**config.mk**
```make
export PLATFORM = ihp-sg13g2
export DESIGN_NAME = condition_unit
export DESIGN_NICKNAME = d
export VERILOG_FILES = /design/src/rtl/condition_unit.sv
export SDC_FILE = /design/constraint.sdc
export NUM_CORES = 1
export LEC_CHECK = 0
export BUFFER_PORTS_ARGS = -buffer_cell sg13g2_buf_1
export CAP_MARGIN = 0
export CORE_AREA = 18 18 81 84
export DETAILED_ROUTE_END_ITERATION = 7
export DIE_AREA = 0 0 99 102
export GPL_ROUTABILITY_DRIVEN = 0
export HOLD_SLACK_MARGIN = 0.12
export PLACE_DENSITY = 0.7
export RECOVER_POWER = 50
export SETUP_SLACK_MARGIN = 0.2
export SYNTH_ARGS = -nofsm -noshare
export SYNTH_HDL_FRONTEND = slang
export SYNTH_SLANG_ARGS = --single-unit
```
**constraint.sdc**
```tcl
create_clock -name clk -period 1.8 [get_ports clk]
set_input_delay 0.27 -clock clk [delete_from_list [all_inputs] [get_ports clk]]
set_output_delay 0.27 -clock clk [all_outputs]
set_load 0.01 [all_outputs]
```
**src/rtl/condition_unit.sv**
```systemverilog
// Condition-code unit: registered NZCV flags, condition evaluation, gated write enables,
// and a small LIFO for saving/restoring flags.
module condition_unit #(
  parameter int unsigned DEPTH = 2
) (
  input  logic       clk,
  input  logic       reset_n,
  input  logic [3:0] flags_in,
  input  logic [3:0] cond,
  input  logic       instr_valid,
  input  logic       flag_we,
  input  logic       reg_we_in,
  input  logic       mem_we_in,
  input  logic       pc_src_in,
  input  logic       push,
  input  logic       pop,
  output logic       reg_we,
  output logic       mem_we,
  output logic       pc_src,
  output logic       cond_ex,
  output logic [3:0] flags,
  output logic       stk_full,
  output logic       stk_empty,
  output logic       stk_err
);

  localparam int unsigned CW = $clog2(DEPTH + 1);
  localparam int unsigned IW = (DEPTH > 1) ? $clog2(DEPTH) : 1;

  logic [3:0]    flags_q, flags_d;
  logic [CW-1:0] count_q, count_d;
  logic          err_q, err_d;
  logic [3:0]    stack_q [DEPTH];
  logic [IW-1:0] wr_idx, rd_idx;
  logic          n_f, z_f, c_f, v_f;
  logic          push_ok, pop_ok, upd;

  assign {n_f, z_f, c_f, v_f} = flags_q;

  always_comb begin
    cond_ex = 1'b0;
    case (cond)
      4'd0:    cond_ex = z_f;
      4'd1:    cond_ex = ~z_f;
      4'd2:    cond_ex = c_f;
      4'd3:    cond_ex = ~c_f;
      4'd4:    cond_ex = n_f;
      4'd5:    cond_ex = ~n_f;
      4'd6:    cond_ex = v_f;
      4'd7:    cond_ex = ~v_f;
      4'd8:    cond_ex = c_f & ~z_f;
      4'd9:    cond_ex = ~c_f | z_f;
      4'd10:   cond_ex = (n_f == v_f);
      4'd11:   cond_ex = (n_f != v_f);
      4'd12:   cond_ex = ~z_f & (n_f == v_f);
      4'd13:   cond_ex = z_f | (n_f != v_f);
      4'd14:   cond_ex = 1'b1;
      default: cond_ex = 1'b0;
    endcase
  end

  assign reg_we = reg_we_in & cond_ex & instr_valid;
  assign mem_we = mem_we_in & cond_ex & instr_valid;
  assign pc_src = pc_src_in & cond_ex & instr_valid;

  assign stk_empty = (count_q == '0);
  assign stk_full  = (count_q == CW'(DEPTH));

  assign wr_idx = IW'(count_q);
  assign rd_idx = IW'(count_q - CW'(1));

  // Simultaneous push and pop is treated as an error and neither takes effect.
  assign push_ok = push & ~pop & ~stk_full;
  assign pop_ok  = pop & ~push & ~stk_empty;
  assign upd     = instr_valid & flag_we & cond_ex;

  always_comb begin
    err_d   = (push & pop) | (push & ~pop & stk_full) | (pop & ~push & stk_empty);
    count_d = count_q;
    flags_d = flags_q;
    if (push_ok) begin
      count_d = count_q + CW'(1);
    end else if (pop_ok) begin
      count_d = count_q - CW'(1);
    end
    // A restoring pop wins over a flag update in the same cycle.
    if (pop_ok) begin
      flags_d = stack_q[rd_idx];
    end else if (upd) begin
      flags_d = flags_in;
    end
  end

  always_ff @(posedge clk or negedge reset_n) begin
    if (!reset_n) begin
      flags_q <= 4'b0000;
      count_q <= '0;
      err_q   <= 1'b0;
    end else begin
      flags_q <= flags_d;
      count_q <= count_d;
      err_q   <= err_d;
    end
  end

  // Entry contents need no reset: an entry is only read after it has been pushed.
  always_ff @(posedge clk) begin
    if (push_ok) begin
      stack_q[wr_idx] <= flags_q;
    end
  end

  assign flags   = flags_q;
  assign stk_err = err_q;

endmodule

```
**ihp-sg13g2_excerpts/config.mk**
```make
# Some lines of ihp-sg13g2/config.mk
# A value set with ?= is a default, which the design's own settings replace.
export DONT_USE_CELLS += \
sg13g2_lgcp_1 \
sg13g2_sighold \
sg13g2_slgcp_1 \
sg13g2_dfrbp_2
export MIN_ROUTING_LAYER    ?= Metal2
export MAX_ROUTING_LAYER    ?= Metal5
```
**ihp-sg13g2_excerpts/tech.lef**
```lef
# Some lines of ihp-sg13g2/lef/sg13g2_tech.lef
LAYER Metal1
  TYPE ROUTING ;
  DIRECTION HORIZONTAL ;
  PITCH 0.42 ;
  WIDTH 0.16 ;
END Metal1
LAYER Metal2
  TYPE ROUTING ;
  DIRECTION VERTICAL ;
  PITCH 0.48 ;
  WIDTH 0.20 ;
END Metal2
LAYER Metal3
  TYPE ROUTING ;
  DIRECTION HORIZONTAL ;
  PITCH 0.42 ;
  WIDTH 0.20 ;
END Metal3
LAYER Metal4
  TYPE ROUTING ;
  DIRECTION VERTICAL ;
  PITCH 0.48 ;
  WIDTH 0.20 ;
END Metal4
LAYER Metal5
  TYPE ROUTING ;
  DIRECTION HORIZONTAL ;
  PITCH 0.42 ;
  WIDTH 0.20 ;
END Metal5
# Some lines of ihp-sg13g2/lef/sg13g2_stdcell.lef
SITE CoreSite
  CLASS CORE ;
  SIZE 0.48 BY 3.78 ;
END CoreSite
```
**ihp-sg13g2_excerpts/setRC.tcl**
```tcl
# Some lines of ihp-sg13g2/setRC.tcl
# Resistance in kohm and capacitance in pF, per um of wire. Final timing uses extracted values instead.
set_layer_rc -layer Metal2 -resistance 2.53519E-03 -capacitance 1.69121E-04
set_layer_rc -layer Metal3 -resistance 1.54329E-03 -capacitance 1.82832E-04
set_layer_rc -layer Metal4 -resistance 6.31424E-04 -capacitance 1.66454E-04
set_layer_rc -layer Metal5 -resistance 6.84051E-04 -capacitance 8.57431E-05
set_wire_rc -signal -resistance 2.07259E-03 -capacitance 1.73072E-04
set_wire_rc -clock -resistance 2.48603E-03 -capacitance 1.44812E-04
```
**ihp-sg13g2_excerpts/cells.lib**
```liberty
/* An excerpt, not the whole library; the values are those that the flow read. It holds, for a
   selection of cell families, the type with the most total area after synthesis of the first run.
   Some cells of the worst setup path after layout of the first run are included. Some of that
   path's arcs have their delay table, in full. Other cells, attributes and tables are omitted. */
/* ihp-sg13g2/lib/sg13g2_stdcell_typ_1p20V_25C.lib */
library (sg13g2_stdcell_typ_1p20V_25C) {
  delay_model : table_lookup;
  capacitive_load_unit (1,pf);
  leakage_power_unit : "1pW";
  time_unit : "1ns";
  voltage_unit : "1V";
  input_threshold_pct_fall : 50;
  input_threshold_pct_rise : 50;
  nom_temperature : 25;
  nom_voltage : 1.2;
  output_threshold_pct_fall : 50;
  output_threshold_pct_rise : 50;
  slew_lower_threshold_pct_fall : 20;
  slew_lower_threshold_pct_rise : 20;
  slew_upper_threshold_pct_fall : 80;
  slew_upper_threshold_pct_rise : 80;
  operating_conditions (sg13g2_stdcell_typ_1p20V_25C) {
    process : 1;
    temperature : 25;
    voltage : 1.2;
  }
  lu_table_template (TIMING_DELAY_7x7ds1) {
    variable_1 : input_net_transition;
    variable_2 : total_output_net_capacitance;
  }
  cell (sg13g2_dfrbpq_1) {
    area : 48.9888;
    cell_leakage_power : 510.516;
    pin (Q) {
      direction : "output";
      function : "IQ";
      timing () {
        related_pin : "CLK";
        timing_sense : non_unate;
        timing_type : rising_edge;
        cell_fall (TIMING_DELAY_7x7ds1) {
          index_1 ("0.0186, 0.0966, 0.174, 0.3294, 0.6408, 1.263, 2.5074");
          index_2 ("0.001, 0.0234, 0.039, 0.0648, 0.108, 0.18, 0.3");
          values ( \
            "0.154285, 0.209118, 0.243731, 0.300859, 0.396453, 0.555453, 0.820278", \
            "0.191894, 0.246853, 0.281603, 0.338701, 0.434144, 0.593605, 0.857955", \
            "0.217177, 0.272107, 0.306819, 0.363899, 0.459339, 0.618299, 0.883161", \
            "0.253708, 0.308658, 0.343414, 0.400468, 0.495945, 0.654813, 0.919667", \
            "0.304544, 0.359502, 0.394272, 0.451322, 0.546755, 0.705678, 0.97054", \
            "0.373717, 0.428682, 0.463415, 0.520528, 0.615938, 0.774976, 1.03977", \
            "0.460282, 0.51517, 0.549932, 0.607023, 0.702482, 0.861511, 1.12629" \
          );
        }
      }
    }
    pin (CLK) {
      direction : "input";
      capacitance : 0.00276968;
    }
    pin (D) {
      direction : "input";
      capacitance : 0.00141962;
    }
    pin (RESET_B) {
      direction : "input";
      capacitance : 0.00508666;
    }
    ff (IQ,IQN) {
      clear : "RESET_B'";
      clocked_on : "CLK";
      next_state : "D";
    }
  }
  cell (sg13g2_mux2_1) {
    area : 18.144;
    cell_leakage_power : 246.339;
    pin (X) {
      direction : "output";
      function : "(!S*A0)+(S*A1)";
    }
    pin (A0) {
      direction : "input";
      capacitance : 0.00278055;
    }
    pin (A1) {
      direction : "input";
      capacitance : 0.00288461;
    }
    pin (S) {
      direction : "input";
      capacitance : 0.00505031;
    }
  }
  cell (sg13g2_nand2_1) {
    area : 7.2576;
    cell_leakage_power : 81.2456;
    pin (Y) {
      direction : "output";
      function : "!(A*B)";
    }
    pin (A) {
      direction : "input";
      capacitance : 0.00288593;
    }
    pin (B) {
      direction : "input";
      capacitance : 0.00297812;
    }
  }
  cell (sg13g2_nor2_1) {
    area : 7.2576;
    cell_leakage_power : 82.9235;
    pin (Y) {
      direction : "output";
      function : "!(A+B)";
    }
    pin (A) {
      direction : "input";
      capacitance : 0.00304068;
    }
    pin (B) {
      direction : "input";
      capacitance : 0.00291906;
    }
  }
  cell (sg13g2_o21ai_1) {
    area : 9.072;
    cell_leakage_power : 126.64;
    pin (Y) {
      direction : "output";
      function : "!((A1+A2)*B1)";
      timing () {
        related_pin : "A2";
        timing_sense : negative_unate;
        timing_type : combinational;
        cell_rise (TIMING_DELAY_7x7ds1) {
          index_1 ("0.0186, 0.0966, 0.174, 0.3294, 0.6408, 1.263, 2.5074");
          index_2 ("0.001, 0.0234, 0.039, 0.0648, 0.108, 0.18, 0.3");
          values ( \
            "0.0584838, 0.216364, 0.323736, 0.501108, 0.797254, 1.29094, 2.11355", \
            "0.0878974, 0.251992, 0.359716, 0.537206, 0.834034, 1.32767, 2.1505", \
            "0.108542, 0.286795, 0.394957, 0.572486, 0.869307, 1.3633, 2.186", \
            "0.138326, 0.351492, 0.466028, 0.646014, 0.942668, 1.43697, 2.25916", \
            "0.182284, 0.454787, 0.590403, 0.787454, 1.09313, 1.58775, 2.4096", \
            "0.246029, 0.602823, 0.773941, 1.01491, 1.36082, 1.8818, 2.7062", \
            "0.341258, 0.812032, 1.03885, 1.34698, 1.78162, 2.39048, 3.28783" \
          );
        }
      }
    }
    pin (A1) {
      direction : "input";
      capacitance : 0.00337155;
    }
    pin (A2) {
      direction : "input";
      capacitance : 0.0033406;
    }
    pin (B1) {
      direction : "input";
      capacitance : 0.00320963;
    }
  }
}
```
---- Yosys cells after proc, flatten, opt, wreduce, memory -nomap -nowiden ----
Memory sizes are Yosys's and may differ from the RTL's.
Index checks and enable logic that the tools add are counted.
word-level totals
  bits in registers ....................... 7
  bits in latches ......................... 0
  memory bits (writable) .................. 8
  ROM bits ................................ 0
  input port bits ......................... 17
  output and inout bits ................... 11
  word-level logic and storage cells ...... 63
  memories ................................ 1
cells by class
  $add $sub $neg .......................... 2
  $mul .................................... 0
  div/mod/pow operators ................... 0
  order comparisons ....................... 0
  equality and inequality tests ........... 17
  shift-type cells ........................ 0
  mux-type cells .......................... 7
  bitwise logic cells ..................... 29
  reduce and logical (&&, ||, !) cells .... 4
memory list
  name     words  bits a word  read ports  clocked after Yosys merged registers in  wr ports  line  source
  stack_q  2      4            1           0                                        1         33    logic [3:0] stack_q [DEPTH];
operator list
  kind                 number
  $eq 4x4->1 const B   7
  $and 1x1->1          17
  $eq 4x3->1 const B   4
  $pmux 1 s15          1
  $eq 4x2->1 const B   2
  $mux 4               2
  $not 1->1            8
  $eq 4x1->1 const B   1
  $logic_not 4->1      1
  $mux 2               2
  $or 1x1->1           4
  $reduce_bool 2->1    2
  $add 2x1->2 const B  1
  $eq 2x2->1 const B   1
  $logic_not 2->1      1
  $mux 1               2
  $sub 2x1->2 const B  1
  $eq 1x1->1           1
  $ne 1x1->1           1

---- Depth between registers and ports, before layout ----
Gate-level depths: netlist of the first run.
  depth in word-level cells ............... 6
  depth in mapped cells ................... 6
  depth with buffers taken out ............ 6

---- Worst setup path before layout of the first run ----
Ideal clock, no wire load.
  path type ............................... reg2out
  start ................................... register flags_q[3] (netlist: flags[3])
  end ..................................... output mem_we
  arrival ................................. 0.989 ns
  data required time ...................... 1.530 ns
  setup slack ............................. 0.541 ns
  cell stages (with the launch flop) ...... 7
  buffers on the path ..................... 0
  cell sequence ........................... dfrbpq_1 -> xor2_1 -> mux2_1 -> o21ai_1 -> nand4_1 -> a21oi_1 -> and2_1
on the way
  cells in the longest elaborated chain, start to end .. 5
  elaborated cells on any way between the ends .. 8
  those cells by class .................... 2 x eq/ne; 1 x mux; 5 x bitwise
ends and longest elaborated chain
  item                                              line    source
  from (decl)                                       30      logic [3:0] flags_q, flags_d;
  from (signal assigned)                            100     flags_q <= flags_d;
  $ne 1x1->1 / $eq 1x1->1 (equally long branches)   --
  $or 1x1->1 / $and 1x1->1 (equally long branches)  56, 55
  $pmux 1 s15 *                                     42      case (cond)
  $and 1x1->1 * (2 in a row)                        63      assign mem_we = mem_we_in & cond_ex & instr_valid;
  to (decl)                                         18      output logic mem_we,
Mark *: on every way between the ends. The rest lies on a longest branch, timed or not.

---- Final worst setup path of the first run ----
  start ................................... register flags_q[0] (netlist: flags[0])
  end ..................................... output pc_src
on the way
  cells in the longest elaborated chain, start to end .. 5
  elaborated cells on any way between the ends .. 8
  those cells by class .................... 2 x eq/ne; 1 x mux; 5 x bitwise
ends and longest elaborated chain
  item                                              line    source
  $ne 1x1->1 / $eq 1x1->1 (equally long branches)   --
  $or 1x1->1 / $and 1x1->1 (equally long branches)  56, 55
  $pmux 1 s15 *                                     42
  $and 1x1->1 * (2 in a row)                        64      assign pc_src = pc_src_in & cond_ex & instr_valid;
  to (decl)                                         19      output logic pc_src,
Marked as above.

---- The excerpt's cells in the synthesized netlist of the first run ----
instances and area
  cell                           number  area (µm²)
  dfrbpq_1                       15      734.8
  mux2_1                         12      217.7
  nand2_1                        17      123.4
  o21ai_1                        8       72.6
  nor2_1                         7       50.8
  types not in the excerpt (16)  53      575.2
  total                          112     1,774.5

---- Worst setup path after layout of the first run, arc by arc ----
With extracted wires. A load is pins plus wire; the timer also models wire resistance, so a delay can differ from the table's value at that load.
launch
  path type ............................... reg2out
  launch clock arrival .................... 0.1772 ns
arc by arc
  cell      pins      edges         input wire delay (ns)  slew at the input (ns)  load (pF)  arc delay (ns)
  dfrbpq_1  CLK to Q  rise to fall  0.0000                 0.0473                  0.0188     0.2115
  xor2_1    A to X    fall to fall  0.0002                 0.0653                  0.0100     0.1299
  mux2_1    A0 to X   fall to fall  0.0001                 0.0804                  0.0094     0.1503
  o21ai_1   A2 to Y   fall to rise  0.0001                 0.0525                  0.0090     0.1285
  nand4_1   C to Y    rise to fall  0.0001                 0.1235                  0.0105     0.1892
  a21oi_2   A1 to Y   fall to rise  0.0001                 0.1526                  0.0097     0.1060
  and2_1    B to X    rise to rise  0.0001                 0.0688                  0.0030     0.0970
  buf_1     A to X    rise to rise  0.0000                 0.0271                  0.0142     0.0920
end of the path
  arrival ................................. 1.2823 ns
  data required time ...................... 1.5300 ns
  setup slack ............................. 0.2477 ns

==> results of run 1 <==
## power by group
part / total (mW) / internal, mW / switching (mW)
logic: 0.414 / 0.225 / 0.189
clock network: 0.127 / 0.0564 / 0.0703
registers: 0.714 / 0.646 / 0.0679
## final timing paths
kind / start / endpoint / slack (ns) / cells past startpoint
max reg2reg: flags[0] / flags[1] / 0.42 / 7
max: flags[0] / pc_src / 0.25 / 7
min reg2reg: stack_q[1][1] / stack_q[1][1] / 0.29 / 2
min in group asynchronous: reset_n / flags[0] / 0.43 / 1
max in group asynchronous: reset_n / flags[2] / 1.35 / 1
min: flags_in[2] / flags[2] / 0.29 / 3
## critical path, cell delays in order (launching register included)
cell and delay [ns]:
dfrbpq_1 0.21, xor2_1 0.13, mux2_1 0.15, o21ai_1 0.13, nand4_1 0.19, a21oi_2 0.11
and2_1 0.10, buf_1 0.09
## routing by layer
layer	GRT usage [%]	wire length (um)	up-vias
Metal1	-	-	486
Metal4	0.188	85	0
Metal5	0	0	-
Metal3	7.17	1450	20
Metal2	13.6	1950	396
## cells in the mapped netlist (all sizes together), types with 2 or more instances
| master | n |
|---|---|
| nor2b | 5 |
| mux2 | 17 |
| o21ai | 8 |
| nand2 | 17 |
| nand3 | 9 |
| nand2b | 3 |
| and2 | 5 |
| a21oi | 5 |
| inv | 3 |
| and3 | 2 |
| xnor2 | 3 |
| dfrbpq | 15 |
| nand4 | 7 |
| nor2 | 7 |
## logic make-up after synthesis
kind of cell,count (synthesis),share of synthesized area [%]
AOI/OAI and AO/OA,13,6.65
xor gates and xnor gates,4,3.27
buffers and inverters,5,2.15
DFF,15,41.4
muxes,17,17.9
other,1,0.409
and+or+nand+nor,57,28.2
## state kept, by name, indices dropped and copies added (netlist names)
signal	flops
stack_q	8
flags	4
count_q	2
stk_err	1
## cell type report
class,instances,area [um2]
clock buffer,5,45.4
clock inverter,1,5.44
fill,240,1890
inverter,3,16.3
multi-input combinational,91,1000
sequential,15,735
tie,8,58.1
timing repair buffer,35,258
## per-stage QoR
| step | hold WS [ns] | std cells |
|---|---|---|
| floorplan | 0.262 | 119 |
| global placement | 0.275 | 146 |
| detailed placement | 0.285 | 146 |
| CTS | 0.290 | 152 |
| global route | 0.288 | 158 |
| finish | 0.292 | 158 |
## what timing repair did
item	4_1_cts	5_1_grt
setup buffers	0	6
resized for setup	2	3
setup endpoints to repair	3	3
endpoints found under the hold margin	0	0
pin swaps	1	4
==> results_dict.tcl, run 1 <==
set metrics [dict create \
    finalSetupViolations 0 \
    vias 902 \
    grt_max_degree 9 \
    placed_cell_area_um2 2010 \
    holdCritPathClass "in -> reg" \
    yosysSeqAreaShare_pct 41.4 \
    synth_top_area_cell "dfrbpq_1" \
    taps 0 \
    drive_gt1_share_pct 8.86 \
    cts-root-buf "buf_2" \
    core_um2 4010 \
    hold_violations 0 \
    io_buffers 27 \
    initial_core_util_pct 44.3 \
    yosys_register_bits 15 \
    rows 17 \
    overflow 0 \
    final_common_cell "buf_1" \
    place_worst_setup_slack_ns 0.287 \
    synth_cells 112 \
    period_share_pct 86.2 \
    fmax_ghz 0.644 \
    syn_avg_cell_area_um2 15.8 \
    utilization_pct 52.8 \
    grt_pass1_wl_um 5480 \
    power_density_nw_per_um2 592 \
    fin_skew_ns 0.00555 \
    leakage_nw 125 \
    die_h_um 102 \
    maxCapViolCount 0 \
    rsz0062_at_grt "yes" \
    grt_pass1_vias 887 \
    synth_cell_types 21 \
    min_period_ns 1.55 \
    critPathCaptureType "output pin" \
    nNetsFinal 176 \
    relSlewSlack_pct 86.1 \
    setup_ws_ns 0.248 \
    layout_common_cells "33 x buf_1, 17 x nand2_1, 15 x dfrbpq_1" \
    cts_hold_buf 0 \
    worstPathRequired_ns 1.53 \
    drt-wirelength-per-cell_um 22.0 \
    fp.dieArea_um2 10100 \
    synth-main-ff-cell "dfrbpq_1" \
    clk-insertion-delay-late_ns 0.18 \
    crit_path_start_kind "register" \
    place_hpwl_um 2890 \
    path_max_fanout 5 \
    criticalPathCategory "reg -> out" \
    synth_warnings 1 \
    stdcell_area_um2 2120 \
    cts-buffers-inserted 5 \
    clock-sinks 15 \
    drv_fanout 0 \
    grt_antenna_before_repair 0 \
    area_growth_syn_to_layout_pct 19.3 \
    grt_use_total_pct 5.07 \
    viasPerCell 5.71 \
    wirelength_um 3480 \
    cts_buffer_depth 2 \
    drv_slew 0 \
    diodes 0 \
    ant_nets 0 \
    firstDrtPassIters 4 \
    status "complete, no violations" \
    synth_area_leaders "dfrbpq_1 41%, mux2_1 12%, nand2_1 7.0%" \
    drc_errors 0 \
    yosys.area.top_type_share_pct 41.4 \
    arrival_ns 1.28 \
    tightestPinTransition_ns 0.348 \
    syn_area_um2 1770 \
    ir_worst_vdd_mv 2.28 \
    power_mw 1.25 \
    clk_pin_slew_worst_paths_ns 0.05 \
    ioPinCount 28 \
    fin_tns_setup_ns 0 \
    die-width_um 99 \
    cts_tree "built" \
    htreeDepth 2 \
    drt_iter0_drc 85 \
]
(Power assumes the default switching activity.)
==> run 2: changes to the inputs <==
--- a/config.mk
+++ b/config.mk
@@ -5,14 +5,12 @@
 export SDC_FILE = /design/constraint.sdc
 export NUM_CORES = 1
 export LEC_CHECK = 0
-export BUFFER_PORTS_ARGS = -buffer_cell sg13g2_buf_1
 export CAP_MARGIN = 0
 export CORE_AREA = 18 18 81 84
 export DETAILED_ROUTE_END_ITERATION = 7
 export DIE_AREA = 0 0 99 102
+export DONT_BUFFER_PORTS = 1
 export GPL_ROUTABILITY_DRIVEN = 0
-export HOLD_SLACK_MARGIN = 0.12
-export PLACE_DENSITY = 0.7
 export RECOVER_POWER = 50
 export SETUP_SLACK_MARGIN = 0.2
 export SYNTH_ARGS = -nofsm -noshare
==> constraint.sdc (replaced) <==
create_clock -name clk -period 1.4 [get_ports clk]
set_input_delay 0.21 -clock clk [delete_from_list [all_inputs] [get_ports clk]]
set_output_delay 0.21 -clock clk [all_outputs]
set_load 0.01 [all_outputs]
==> run 2 against run 1 <==
The flow now finishes with violations (negative setup slack). Clock-buffer cell count is 2 higher. Wire length is 2.8% higher. Global-route usage is 0.21 points higher. Die area stayed put. Total power is 27% higher. Final cell count is 15% lower. Clock skew hardly changed. Clock power is 50% higher. Core utilization is 3.7 points lower. Highest routed layer unchanged.
==> results_dict.tcl, run 2 (same netlist as run 1, synthesis figures left out) <==
set metrics [dict create \
    status "finished with violations" \
    violations "negative setup slack" \
    grt_use_total_pct 5.28 \
    p_int_mw 1.18 \
    fin_skew_ns 0.00585 \
    overflow 0 \
    viasPerCell 6.29 \
    cts-buffers-inserted 5 \
    setup_ws_ns -0.0498 \
    clock-sinks 15 \
    clkPwrFrac_pct 11.9 \
    period_share_pct 104 \
    die-width_um 99 \
    io_buffers 0 \
    final-instance-count-excl-fill 135 \
    dp_cells 122 \
    max_stage_delay_ns 0.24 \
    drc_errors 0 \
    fmax_ghz 0.690 \
    wl_metal4_um 121 \
    rows 17 \
    holdCritPathClass "in -> async" \
    power_mw 1.60 \
    firstDrtPassIters 4 \
    drv_slew 0 \
    grt_max_degree 9 \
    clk_pin_slew_worst_paths_ns 0.05 \
    initial_core_util_pct 44.3 \
    tightestPinTransition_ns 0.265 \
    drt_iter0_drc 59 \
    grt_antenna_before_repair 0 \
    final_common_cell "nand2_1" \
    arrival_ns 1.24 \
    diodes 0 \
    reg2reg_from "flags[0]" \
    max_flop_register "stack_q" \
    vias 849 \
    htreeDepth 2 \
    crit_path_top_delay_cell "dfrbpq_2" \
    multi_input_area_um2 1010 \
    place_hpwl_um 2730 \
    taps 0 \
    clk-insertion-delay-late_ns 0.18 \
    switching_power_mw 0.415 \
    largest_register_ffs 8 \
    area_growth_syn_to_layout_pct 10.9 \
    r2r_cells 8 \
    min_period_ns 1.45 \
    finalSetupViolations 4 \
    rsz0062_at_grt "yes" \
    swShare_pct 26.0 \
    layout_common_cells "16 x nand2_1, 13 x dfrbpq_1, 12 x mux2_1" \
    ir_worst_vdd_mv 6.31 \
    cts_tree "built" \
    cts_hold_buf 0 \
    core_um2 4010 \
    regToRegEndpoint "flags[3]" \
    leakage_nw 136 \
    p_seq_share_pct 58.3 \
    maxCapViolCount 0 \
    power_density_nw_per_um2 812 \
    cts_buffer_depth 2 \
    fp.dieArea_um2 10100 \
    ant_nets 0 \
    rrSetupSlack_ns 0.06 \
    relSlewSlack_pct 89.4 \
    worstPathRequired_ns 1.19 \
    grt_pass1_vias 827 \
    die_h_um 102 \
    seq_area_um2 738 \
    hold_violations 0 \
    critPathCaptureType "output pin" \
    worstPathCellList "xor2_1 > xnor2_1 > o21ai_1 > nand4_1 > a21oi_2 > and2_2" \
    grt_pass1_wl_um 5590 \
    wl_metal3_um 1500 \
    metal2_length_um 1960 \
    cts-root-buf "buf_2" \
    drt-wirelength-per-cell_um 26.5 \
    criticalPathCategory "reg -> out" \
    ioPinCount 28 \
    setup.worst_path.start "flags[0]" \
    path_max_fanout 6 \
    drv_fanout 0 \
    place_worst_setup_slack_ns 0.0145 \
    drive_gt1_share_pct 14.8 \
    crit_path_start_kind "register" \
    power_frac_comb_pct 29.7 \
    nNetsFinal 151 \
    nFillCells 239 \
    wirelength_um 3580 \
]
run 2: changes by cell type in the layout (fill, tap and decap cells not counted):
cell      delta
dfrbpq_2     +2
and2_2       +3
nand2_1      -1
and2_1       -3
dfrbpq_1     -2
nand2_2      +1
buf_2        -1
buf_1       -23
buf_4        +1
run 2: worst max-delay path by stage:
| stage | slack [ns] | end | cells after the start |
|---|---|---|---|
| global route | -0.19 | mem_we | 6 |
| detailed placement | 0.01 | flags[3] | 6 |
| global placement | 0.11 | flags[3] | 6 |
| finish | -0.05 | mem_we | 6 |
| floorplan | 0.22 | flags[2] | 6 |
| CTS | -0.06 | mem_we | 6 |
run 2: worst max-delay path, delay by kind of cell, from the launching register on:
kind	cells	cell delay, ns
AO/OA/AOI/OAI	2	0.24
XOR/XNOR	2	0.25
flip-flops	1	0.24
AND/OR/NAND/NOR	2	0.33
run 2: power groups by stage:
stage,registers [mW],logic [mW],clock network [mW]
final,0.933,0.475,0.191
after global routing,0.952,0.527,0.217
after detailed placement,0.943,0.450,0
after global placement,0.938,0.436,0
after floorplan,0.922,0.360,0
after CTS,0.935,0.469,0.198
run 2: per-stage QoR:
| stage | TNS [ns] | hold WS, ns | instance area [um2] | utilization (%) |
|---|---|---|---|---|
| floorplan | 0 | 0.262 | 1830 | - |
| global placement | 0 | 0.277 | 1840 | 46.0 |
| detailed placement | 0 | 0.286 | 1840 | 46.0 |
| CTS | -0.213 | 0.113 | 1960 | 48.9 |
| global route | -0.952 | 0.0909 | 1970 | 49.1 |
| finish | -0.188 | 0.122 | 1970 | 49.1 |
run 2: timing repair:
item | CTS | global route
pin swaps | 8 | 4
setup endpoints to repair | 8 | 8
setup buffers | 4 | 1
resized for setup | 5 | 1
run 2: final cells by class:
cell class                 instances  area share, %
multi-input combinational         91           51.2
sequential                        15           37.5
timing repair buffer              10           4.15
clock buffer                       7           3.04
tie                                8           2.95
inverter                           3          0.829
clock inverter                     1          0.276
run 2: per-layer routing:
layer	track usage, %	part of all wire (%)
Metal2	14.1	55
Metal3	7.66	42
Metal4	0	3.4
Metal5	0	0
==> run 3: changes to the inputs <==
--- a/config.mk
+++ b/config.mk
@@ -5,13 +5,13 @@
 export SDC_FILE = /design/constraint.sdc
 export NUM_CORES = 1
 export LEC_CHECK = 0
+export BUFFER_PORTS_ARGS = -buffer_cell sg13g2_buf_1
 export CAP_MARGIN = 0
 export CORE_AREA = 18 18 81 84
 export DETAILED_ROUTE_END_ITERATION = 7
 export DIE_AREA = 0 0 99 102
-export DONT_BUFFER_PORTS = 1
 export GPL_ROUTABILITY_DRIVEN = 0
-export RECOVER_POWER = 50
+export PLACE_DENSITY = 0.73
 export SETUP_SLACK_MARGIN = 0.2
 export SYNTH_ARGS = -nofsm -noshare
 export SYNTH_HDL_FRONTEND = slang
==> run 3 against run 2 <==
The flow still finishes with violations (negative setup slack). Register-to-register slack better by 0.05 ns. Highest routed layer unchanged. Critical path depth is 1 higher. Wire length is 4.4% higher. Total power is 3.6% higher. Maximum frequency is 2.4% lower. First-iteration DRC count is 5.1% lower. Flip-flop and latch count stayed put. Clock skew is 0.0052 ns higher. Core utilization is 5.5 points higher. Final cell count is 22% higher. Clock-buffer cell count is 1 lower.
==> results_dict.tcl, run 3 (same netlist as run 1, synthesis figures left out) <==
set metrics [dict create \
    final-instance-count-excl-fill 165 \
    cts_hold_buf 0 \
    criticalPathCategory "reg -> out" \
    utilization_pct 54.6 \
    switching_power_mw 0.445 \
    leakage_nw 121 \
    dp_cells 150 \
    final_common_cell "buf_1" \
    largest_register_ffs 8 \
    holdWs_ns 0.231 \
    wl_metal4_um 175 \
    ioPinCount 28 \
    p_seq_share_pct 55.5 \
    drv_fanout 0 \
    area_growth_syn_to_layout_pct 23.4 \
    clkPwrFrac_pct 10.9 \
    status "finished with violations" \
    grt_pass1_vias 922 \
    worstPathRequired_ns 1.19 \
    firstDrtPassIters 4 \
    min_period_ns 1.49 \
    taps 0 \
    power_frac_comb_pct 33.6 \
    initial_core_util_pct 44.3 \
    relSlewSlack_pct 91.1 \
    grt_antenna_before_repair 0 \
    rsz0062_at_grt "yes" \
    wirelength_um 3740 \
    drt-wirelength-per-cell_um 22.7 \
    clk_pin_slew_worst_paths_ns 0.05 \
    htreeDepth 2 \
    core_um2 4010 \
    nNetsFinal 182 \
    power_mw 1.66 \
    cts_buffer_depth 2 \
    drc_errors 0 \
    place_hpwl_um 2890 \
    critPathCaptureType "output pin" \
    overflow 0 \
    grt_use_total_pct 5.34 \
    cts_tree "built" \
    finalSetupViolations 3 \
    layout_common_cells "35 x buf_1, 17 x nand2_1, 13 x dfrbpq_1" \
    arrival_ns 1.28 \
    cts-root-buf "buf_2" \
    grt_max_degree 9 \
    max_flop_register "stack_q" \
    rows 17 \
    grt_pass1_wl_um 5880 \
    tightestPinTransition_ns 0.223 \
    fp.dieArea_um2 10100 \
    path_max_fanout 3 \
    die-width_um 99 \
    viasPerCell 5.79 \
    hold_violations 0 \
    drt_iter0_drc 56 \
    io_buffers 27 \
    power_density_nw_per_um2 756 \
    drv_slew 0 \
    wl_metal3_um 1530 \
    fmax_ghz 0.673 \
    clk-insertion-delay-late_ns 0.18 \
    ir_worst_vdd_mv 6.29 \
    die_h_um 102 \
    p_int_mw 1.21 \
    clock-sinks 15 \
    vias 955 \
    holdCritPathClass "in -> reg" \
    swShare_pct 26.9 \
    ant_nets 0 \
    period_share_pct 106 \
    fin_skew_ns 0.0110 \
    setup_ws_ns -0.0854 \
    maxCapViolCount 0 \
    cts-buffers-inserted 5 \
    drive_gt1_share_pct 13.3 \
    crit_path_start_kind "register" \
    metal2_length_um 2040 \
    violations "negative setup slack" \
    diodes 0 \
]
[run 3: power by group through the flow]
stage	Combinational, mW	Clock [mW]	Sequential (mW)
2_1_floorplan	0.360	0	0.922
3_3_place_gp	0.479	0	0.938
3_5_place_dp	0.497	0	0.948
4_1_cts	0.554	0.186	0.918
5_1_grt	0.619	0.206	0.933
6_report	0.557	0.180	0.919
[run 3: worst paths after layout]
path | cells after the start | startpoint | slack, ns | to
worst min-delay path | 3 | flags_in[3] | 0.23 | flags[3]
min in group asynchronous | 1 | reset_n | 0.34 | flags[0]
worst min register to register | 2 | stack_q[1][1] | 0.31 | stack_q[1][1]
worst max-delay path | 7 | flags[0] | -0.09 | reg_we
max in group asynchronous | 1 | reset_n | 1.02 | count_q[0]
worst max register to register | 9 | flags[3] | 0.11 | flags[2]
[run 3: routing by layer]
layer | track usage [%] | part of all wire, %
Metal2 | 14.6 | 54
Metal3 | 7.47 | 41
Metal4 | 0 | 4.7
Metal5 | 0 | 0
[run 3: stage by stage]
stage	cell area, um2	setup TNS (ns)	setup WS, ns
global route	2190	-0.711	-0.215
finish	2190	-0.245	-0.0854
global placement	2050	0	0.0539
floorplan	1830	0	0.220
CTS	2180	-0.190	-0.0676
detailed placement	2050	0	0.00799
[run 3: worst max-delay path, stage by stage, from the launching register on]
cell	delay (ns)
dfrbpq_2	0.20
xor2_1	0.15
xnor2_1	0.10
o21ai_1	0.14
nand4_1	0.20
a21oi_2	0.11
and2_1	0.10
buf_2	0.08
[run 3: area by class of cell]
cell class,count,area [um2]
Clock inverter,1,5.44
Tie cell,8,58.1
Timing Repair Buffer,41,316
Clock buffer,6,52.6
Sequential cell,15,738
Fill cell,243,1820
Multi-Input combinational cell,91,1000
Inverter,3,16.3
[run 3: what timing repair did]
item,CTS,global route
endpoints found under the setup margin,8,8
setup buffers,6,2
pin swaps,7,1
resized for setup,6,0
